**src/rtl/udp_payload_extractor.sv**
```systemverilog
// udp_payload_extractor
// Validates and strips a fixed 42-byte Eth/IPv4/UDP header from a 64-bit AXIS
// frame stream, then forwards the UDP payload re-aligned to lane 0. Frames with
// a bad header or an empty payload are dropped whole.
// Lane 0 (first wire byte) is tdata[63:56]; byteEnable bit 7 maps to lane 0.
module udp_payload_extractor #(
   parameter int unsigned WIDTH    = 64,
   parameter logic [15:0] UDP_PORT = 16'h4E20,
   parameter int unsigned CNT_W    = 32
) (
   input  logic                 clk,
   input  logic                 rst_n,
   input  logic [WIDTH-1:0]     slave_tdata,
   input  logic [WIDTH/8-1:0]   slave_byteEnable,
   input  logic                 slave_tvalid,
   input  logic                 slave_tlast,
   output logic                 slave_tready,
   output logic [WIDTH-1:0]     master_tdata,
   output logic [WIDTH/8-1:0]   master_byteEnable,
   output logic                 master_tvalid,
   output logic                 master_tlast,
   input  logic                 master_tready,
   output logic [CNT_W-1:0]     frames_ok,
   output logic [CNT_W-1:0]     frames_dropped
);

   localparam logic [CNT_W-1:0] CNT_ONE = 1;

   typedef enum logic [1:0] {
      S_HDR,
      S_DROP,
      S_PAY,
      S_FLUSH
   } state_t;

   state_t              state_q, state_d;
   logic [2:0]          idx_q, idx_d;
   logic                hdr_ok_q, hdr_ok_d;
   logic                first_q, first_d;
   logic [47:0]         res_q, res_d;
   logic [5:0]          res_be_q, res_be_d;
   logic                mv_q, mv_d;
   logic [WIDTH-1:0]    md_q, md_d;
   logic [WIDTH/8-1:0]  mbe_q, mbe_d;
   logic                ml_q, ml_d;
   logic [CNT_W-1:0]    ok_q, ok_d;
   logic [CNT_W-1:0]    drop_q, drop_d;
   logic                alive_q;
   logic                accept;
   logic                out_hs;

   // Holds slave_tready low during reset and the first cycle after release
   always_ff @(posedge clk or negedge rst_n) begin
      if (!rst_n) alive_q <= 1'b0;
      else        alive_q <= 1'b1;
   end

   // State, header tracking, residue, output register and counters
   always_ff @(posedge clk or negedge rst_n) begin
      if (!rst_n) begin
         state_q  <= S_HDR;
         idx_q    <= '0;
         hdr_ok_q <= 1'b0;
         first_q  <= 1'b0;
         res_q    <= '0;
         res_be_q <= '0;
         mv_q     <= 1'b0;
         md_q     <= '0;
         mbe_q    <= '0;
         ml_q     <= 1'b0;
         ok_q     <= '0;
         drop_q   <= '0;
      end else begin
         state_q  <= state_d;
         idx_q    <= idx_d;
         hdr_ok_q <= hdr_ok_d;
         first_q  <= first_d;
         res_q    <= res_d;
         res_be_q <= res_be_d;
         mv_q     <= mv_d;
         md_q     <= md_d;
         mbe_q    <= mbe_d;
         ml_q     <= ml_d;
         ok_q     <= ok_d;
         drop_q   <= drop_d;
      end
   end

   // Next-state, handshake and output-register load logic
   always_comb begin
      state_d      = state_q;
      idx_d        = idx_q;
      hdr_ok_d     = hdr_ok_q;
      first_d      = first_q;
      res_d        = res_q;
      res_be_d     = res_be_q;
      mv_d         = mv_q;
      md_d         = md_q;
      mbe_d        = mbe_q;
      ml_d         = ml_q;
      ok_d         = ok_q;
      drop_d       = drop_q;
      slave_tready = 1'b0;

      // Output register drains independently of the parser state
      out_hs = mv_q && master_tready;
      if (out_hs) begin
         mv_d = 1'b0;
         if (ml_q) ok_d = ok_q + CNT_ONE;
      end

      case (state_q)
         S_HDR:   slave_tready = alive_q;
         S_DROP:  slave_tready = alive_q;
         S_PAY:   slave_tready = alive_q && (!mv_q || master_tready);
         default: slave_tready = 1'b0;
      endcase
      accept = slave_tvalid && slave_tready;

      case (state_q)
         S_HDR: begin
            if (accept) begin
               idx_d = idx_q + 3'd1;
               if (idx_q == 3'd1)
                  hdr_ok_d = (slave_tdata[31:16] == 16'h0800) && (slave_tdata[15:8] == 8'h45);
               else if (idx_q == 3'd2)
                  hdr_ok_d = hdr_ok_q && (slave_tdata[7:0] == 8'h11);

               if (slave_tlast) begin
                  idx_d  = '0;
                  drop_d = drop_q + CNT_ONE;
               end else if (idx_q == 3'd4) begin
                  idx_d   = '0;
                  first_d = 1'b1;
                  if (hdr_ok_q && (slave_tdata[31:16] == UDP_PORT)) state_d = S_PAY;
                  else                                             state_d = S_DROP;
               end
            end
         end

         S_DROP: begin
            if (accept && slave_tlast) begin
               drop_d  = drop_q + CNT_ONE;
               state_d = S_HDR;
            end
         end

         S_PAY: begin
            if (accept) begin
               res_d    = slave_tdata[47:0];
               res_be_d = slave_byteEnable[5:0];
               if (first_q) begin
                  // Beat 5 only primes the residue; a last beat here flushes it directly
                  first_d = 1'b0;
                  if (slave_tlast) begin
                     state_d = S_HDR;
                     if (!slave_byteEnable[5]) begin
                        drop_d = drop_q + CNT_ONE;
                     end else begin
                        mv_d  = 1'b1;
                        md_d  = {slave_tdata[47:0], 16'h0000};
                        mbe_d = {slave_byteEnable[5:0], 2'b00};
                        ml_d  = 1'b1;
                     end
                  end
               end else begin
                  mv_d  = 1'b1;
                  md_d  = {res_q, slave_tdata[63:48]};
                  mbe_d = {6'b111111, slave_byteEnable[7:6]};
                  ml_d  = slave_tlast && !slave_byteEnable[5];
                  if (slave_tlast) state_d = slave_byteEnable[5] ? S_FLUSH : S_HDR;
               end
            end
         end

         S_FLUSH: begin
            if (!mv_q || master_tready) begin
               mv_d    = 1'b1;
               md_d    = {res_q, 16'h0000};
               mbe_d   = {res_be_q, 2'b00};
               ml_d    = 1'b1;
               state_d = S_HDR;
            end
         end

         default: state_d = S_HDR;
      endcase
   end

   assign master_tvalid     = mv_q;
   assign master_tdata      = md_q;
   assign master_byteEnable = mbe_q;
   assign master_tlast      = ml_q;
   assign frames_ok         = ok_q;
   assign frames_dropped    = drop_q;

endmodule

```
**config.mk**
```make
export PLATFORM = ihp-sg13g2
export DESIGN_NAME = udp_payload_extractor
export DESIGN_NICKNAME = d
export VERILOG_FILES = /design/src/rtl/udp_payload_extractor.sv
export SDC_FILE = /design/constraint.sdc
export NUM_CORES = 1
export LEC_CHECK = 0
export ABC_AREA = 0
export CAP_MARGIN = 20
export CORE_ASPECT_RATIO = 1.75
export CORE_MARGIN = 20
export CORE_UTILIZATION = 35
export CTS_CLUSTER_SIZE = 4
export DETAILED_ROUTE_END_ITERATION = 12
export DONT_BUFFER_PORTS = 1
export GPL_TIMING_DRIVEN = 1
export PLACE_DENSITY_LB_ADDON = 0.05
export SYNTH_ARGS = -nofsm -noshare
export SYNTH_HDL_FRONTEND = slang
export SYNTH_SLANG_ARGS = --single-unit
```
**constraint.sdc**
```tcl
create_clock -name clk -period 1.3 [get_ports clk]
set_clock_uncertainty 0.05 [all_clocks]
set_input_delay 0.195 -clock clk [delete_from_list [all_inputs] [get_ports clk]]
set_output_delay 0.195 -clock clk [all_outputs]
set_load 0.02 [all_outputs]
```
==> metrics, run 1 <==
worst reg2reg endpoint=frames_ok[15]; Vias/cell=6.114; remaining global-route overflow=0; flop-to-flop setup slack=70 ps; Flop pwr share=0.488; Root Driver=buf_16; CTS tree=done; CTS Sinks=200; CTS Buf Count=49; CP endpoint=frames_ok[15]; fmax=0.8142 GHz; max-fanout violation count=1; htree depth=5; Wirelength per Cell=33.64 um; insertion delay to the later sink of the worst-skew pair=300 ps; Synth Net Count=921; die width=203.7 um; Remaining DRCs=0; Leakage=1.733 uW; distinct cell type count after synthesis=32; post-route minimum period=1228 ps; Yosys reg bits=200; tap cells=0; Peak VDD IR=10.18 mV; class of the most critical setup path=flop to flop; Arrival @ worst endpoint=1350 ps; Initial Util=0.3547; yosys warns=1; Switch Pwr=2950 uW; vias=6,701; combinational power share=0.076; fin util=0.4579; DRT Pass-1 Iters=5; hold slack=-25.06 ps; post-synth top area cell=dfrbpq_1; endpoints failing hold=6; FP Rows=75; routed wl Metal3=17.29 mm; I/O Pins=216; Die Y=326.5 um; WL final=36.87 mm; Max Cap Viol=0; clock slew at reported path FFs=20 ps; Post-Layout Cell Count=1,096; # setup viols final=0; initial antenna violation count=0; Crit. End Element=flop; Post-DP Area=0.01735 sq mm; max_slew headroom=0.8831; P per Cell Area=828.1 mW/mm^2; period utilisation layout=0.9447; Metal4 WL=245 um; n_diodes=0; reg2reg path depth=6; largest net degree at the start of global routing=201; mapped cell area=0.01641 sq mm; GRT Overall Usage=0.07480; vias in the first global route=7,244; Antenna Nets Post-Route=0; WL Metal2=19.34 mm; RR Startpoint=frames_ok[3]; hpwl dp=26.72 mm; RSZ-0062 raised after global routing=yes; HP Class=primary input to asynchronous set/reset pin; first-pass GRT wire length=55.60 mm; P_int=14,590 uW; post-synth top area share=0.5970; switching share of power=0.1682; DR iter-0 viols=272; status=complete, but fails checks; max-slew violations=0; Crit Path Max Fanout=4; # placed instances=950; Gate Count Post-Synth=844; area added between synthesis and finish=29.08%; Die Area=0.06650 sq mm; part of the power in the clock network=0.437; Worst Max-Slew Pin Slew=293.1 ps; Place WS=-74.11 ps; Worst Setup Start Kind=flop; Crit path required time=1420 ps; input/output buffers=0; crit path from=frames_ok[3]; Avg Inst Size Synth=19.45 sq um; final instance area=0.02119 sq mm; share of cells above drive strength 1=0.1296; clock tree buffer depth=3; Seq/Total Area, Yosys=0.5970; GP Congestion=0.5445; Post-layout nets=1,167; failing checks=negative hold slack, max-fanout violations; area of the core=0.04627 sq mm; top post-synthesis cells by area=dfrbpq_1 60%, mux2_1 6.2%, nand2_1 5.0%; post-route worst setup slack=71.87 ps
## registers in the layout, summed over array words and instances (netlist names)
signal and cells:
master_tdata 64, idx_q 3, state_q 2, master_tlast 1
res_be_q 6, hdr_ok_q 1, master_byteEnable 8, frames_dropped 32
res_q 48, alive_q 1, frames_ok 32, master_tvalid 1
first_q 1
## worst min-delay path by stage
stage | endpoint | slack [ps] | cells past startpoint
3_3_place_gp | frames_dropped[19] | 240 | 1
3_5_place_dp | frames_dropped[19] | 250 | 1
5_1_grt | master_tdata[33] | 0.5 | 3
6_report | master_tdata[33] | -30 | 0
4_1_cts | master_tdata[59] | 2 | 3
2_1_floorplan | hdr_ok_q | 230 | 2
## routing by layer
| layer | part of all wire | GRT usage |
|---|---|---|
| Metal5 | 0 | 0 |
| Metal4 | 0.0066 | 0 |
| Metal3 | 0.47 | 0.1241 |
| Metal2 | 0.52 | 0.1809 |
## cells in the final DEF, fill, tap and decap left out, types with 25 or more instances in the layout
cell / instances
a21oi_1: 55
and2_1: 48
buf_1: 110
buf_16: 49
buf_2: 25
dfrbpq_1: 193
dlygate4sd3_1: 81
inv_1: 29
mux2_1: 56
nand2_1: 112
nor2_1: 27
o21ai_1: 82
xnor2_1: 39
xor2_1: 25
## area by class of cell
class                   count  area (sq um)
multi-input cells         569          6049
clock buffers              49          2223
inverters                  21         114.3
repair buffers            248          2939
clock inverters             8         43.55
tie cells                   1         7.258
fillers                  2643         25080
flip-flops and latches    200          9810
## critical path, stage by stage, from the launching register on
cell	delay, ps
dfrbpq_2	180
nand4_1	150
or3_2	220
buf_1	100
nor3_2	170
nand3_1	130
xnor2_1	110
## cells in the mapped netlist, drive strengths merged
library cell	instances
nand2b	6
buf	53
nor2b	8
nand3b	1
nand3	20
or3	2
o21ai	82
nor3	18
a21oi	58
nand2	115
xor2	25
a21o	2
nor2	28
and3	5
and2	51
nor4	13
tiehi	1
xnor2	39
dfrbpq	200
and4	4
nand4	24
mux2	56
or2	8
a22oi	4
inv	21
## logic make-up (layout without fill, tap and decap cells)
logic type	Yosys count	count (layout)	synth area share
xor gates and xnor gates	64	64	0.05660
DFF	200	200	0.5970
other	1	1	0.0004422
buffers and inverters	74	326	0.03736
muxes	56	56	0.06191
AOI/OAI and AO/OA	146	146	0.08157
and+or+nand+nor	303	303	0.1652
## power groups by stage
stage / Combinational (uW) / Clock, uW / Sequential (uW)
finish: 1330 / 7660 / 8560
floorplan: 705 / 0 / 8650
global route: 1480 / 8030 / 8570
CTS: 1320 / 7760 / 8550
global placement: 1150 / 0 / 8610
detailed placement: 1160 / 0 / 8620
## through the flow
| step | setup TNS (ps) | total power (uW) |
|---|---|---|
| 2_1_floorplan | 0 | 9359 |
| 3_3_place_gp | -464.8 | 9761 |
| 3_5_place_dp | -966.1 | 9777 |
| 4_1_cts | 0 | 17640 |
| 5_1_grt | -35.61 | 18090 |
| 6_report | 0 | 17540 |
## timing repair
action,4_1_cts,5_1_grt
setup buffers,1,6
endpoints found under the hold margin,87,5
pin swaps,1,18
endpoints found under the setup margin,77,124
hold buffers,77,5
gates resized for setup,6,35
(Power assumes the default switching activity.)
==> run 2: changes to the inputs <==
CAP_MARGIN = 15   (was 20)
MAX_ROUTING_LAYER = Metal4   (was not set)
==> run 2 against run 1 <==
The run still ends with negative hold slack, max-fanout violations unresolved. Total power barely moved. Die area did not move. Clock-buffer cell count did not move. Sequential power barely moved. Clock power barely moved. Worst hold slack improved by 3.0 ps. Core utilization fell by 0.18 points. Sequential share of layout area rose by 0.20 points. Fmax fell by 2.8%. Critical path depth fell by 1. Critical endpoint is now slave_tready. Largest cell class unchanged.
==> metrics, run 2 (synthesis results as in run 1) <==
status=complete, but fails checks; failing checks=negative hold slack, max-fanout violations; vias in the first global route=7,259; Arrival @ worst endpoint=1020 ps; Remaining DRCs=0; input/output buffers=0; max-fanout violation count=1; Worst Setup Start Kind=primary input; fmax=0.7912 GHz; Worst Max-Slew Pin Slew=299.2 ps; die width=203.7 um; Max Cap Viol=0; # setup viols final=0; worst path bufs/invs=2; RR Startpoint=frames_ok[3]; max FFs per register=64; clock tree buffer depth=3; Crit. End Element=output pin; GP Congestion=0.6798; class of the most critical setup path=primary input to output pin; Leakage=1.736 uW; Post-layout nets=1,163; Metal3 usage=0.1221; WL Metal2=19.53 mm; area of the multi-input gates=0.006049 sq mm; I/O Pins=216; vias=6,707; DRT Pass-1 Iters=4; Peak VDD IR=10.25 mV; slowest stage delay, CP=380 ps; max_slew headroom=0.8807; clock slew at reported path FFs=20 ps; FP Rows=75; DR iter-0 viols=290; RSZ-0062 raised after global routing=yes; routed wl Metal3=17.06 mm; Switch Pwr=2955 uW; WL final=36.74 mm; part of the power in the clock network=0.437; CTS tree=done; HP Class=primary input to asynchronous set/reset pin; hold slack=-22.07 ps; Metal2 Track Usage GR=0.1839; register area=0.009812 sq mm; Vias/cell=6.142; Metal4 GRT Util=0; initial antenna violation count=0; Worst path top cell family by delay=buffers and inverters; Antenna Nets Post-Route=0; Root Driver=buf_16; P_int=14,580 uW; Crit Path Max Fanout=5; GRT Overall Usage=0.1037; insertion delay to the later sink of the worst-skew pair=300 ps; Flop pwr share=0.488; Crit path required time=1050 ps; Metal4 WL=153 um; flop-to-flop setup slack=70 ps; period utilisation layout=0.9722; crit path from=master_tready; switching share of power=0.1685; CTS Sinks=200; post-route minimum period=1264 ps; remaining global-route overflow=0; worst reg2reg endpoint=frames_ok[15]; Wirelength per Cell=33.65 um; Initial Util=0.3547; Die Area=0.06650 sq mm; final instance area=0.02110 sq mm; hpwl dp=26.72 mm; slowest stage cell, crit path=dlygate4sd3_1; commonest non-fill, non-tap cell in the layout=dfrbpq_1; combinational power share=0.075; max-slew violations=0; CTS Buf Count=49; P per Cell Area=830.9 mW/mm^2; largest net degree at the start of global routing=201; area of the core=0.04627 sq mm; most frequent cells in the layout=192 x dfrbpq_1, 112 x nand2_1, 110 x buf_1; tap cells=0; first-pass GRT wire length=55.79 mm; htree depth=5; Post-DP Area=0.01735 sq mm; n_diodes=0; GRT busiest layer=Metal2; critical path cell sequence=dlygate4sd3_1 -> nor2b_2 -> o21ai_1 -> buf_2 -> and2_2; Die Y=326.5 um; reg2reg path depth=6; endpoints failing hold=5; share of cells above drive strength 1=0.1300; area added between synthesis and finish=28.57%; fillcell total=2,651
==> run 2: cell types whose count changed in the layout (fill, tap and decap cells not counted) <==
cell           previous run  this run
and3_1                    2         3
and3_2                    3         2
buf_2                    25        26
buf_4                    17        18
buf_8                    14        12
dfrbpq_1                193       192
dfrbpq_2                  7         8
dlygate4sd2_1             1         0
dlygate4sd3_1            81        78
==> run 2: per-layer routing <==
| metal | vias up | part of all wire |
|---|---|---|
| Metal5 | - | 0 |
| Metal2 | 3153 | 0.53 |
| Metal3 | 36 | 0.46 |
| Metal4 | 0 | 0.0042 |
| Metal1 | 3518 | - |
==> run 2: worst max-delay path by stage <==
stage                     depth (start not counted)             to  slack [ps]
after floorplan                                   6  frames_ok[22]           6
after global placement                            7     state_q[0]         -80
after detailed placement                          7     state_q[0]         -70
after CTS                                         5   slave_tready           4
after global routing                              4   slave_tready         -20
final                                             5   slave_tready          40
==> run 2: per-stage QoR <==
stage | setup slack [ps] | util | setup TNS, ps | cells | total power (uW)
4_1_cts | 3.712 | 0.4520 | 0 | 1085 | 17640
3_3_place_gp | -80.66 | 0.3751 | -464.8 | 950 | 9761
5_1_grt | -20.53 | 0.4561 | -47.97 | 1092 | 18070
2_1_floorplan | 6.084 | - | 0 | 844 | 9359
3_5_place_dp | -74.11 | 0.3751 | -966.1 | 950 | 9777
6_report | 36.15 | 0.4561 | 0 | 1092 | 17530
==> run 2: layout make-up <==
class,instances,share of cell area
Inverter,21,0.005417
Clock inverter,8,0.002064
Clock buffer,49,0.1053
Sequential cell,200,0.4650
Timing Repair Buffer,244,0.1352
Tie cell,1,0.0003439
Multi-Input combinational cell,569,0.2867
==> run 2: worst register-to-register path: stages, from the launching register on <==
cell and delay [ps]:
dfrbpq_2 180, nand4_1 150, or3_2 220, buf_1 100, nor3_2 170, nand3_1 130, xnor2_1 110
==> run 2: what timing repair did <==
item / CTS / global route
gates resized for setup: 6 / 31
setup buffers: 1 / 6
setup endpoints to repair: 77 / 129
hold buffers: 77 / 1
hold endpoints to repair: 87 / 1
pin swaps: 1 / 20
==> run 2: power groups by stage <==
stage | combinational (uW) | clock (uW) | sequential [uW]
after floorplan | 705 | 0 | 8650
after global placement | 1150 | 0 | 8610
after detailed placement | 1160 | 0 | 8620
after CTS | 1320 | 7760 | 8550
after global routing | 1460 | 8030 | 8570
final | 1310 | 7670 | 8560
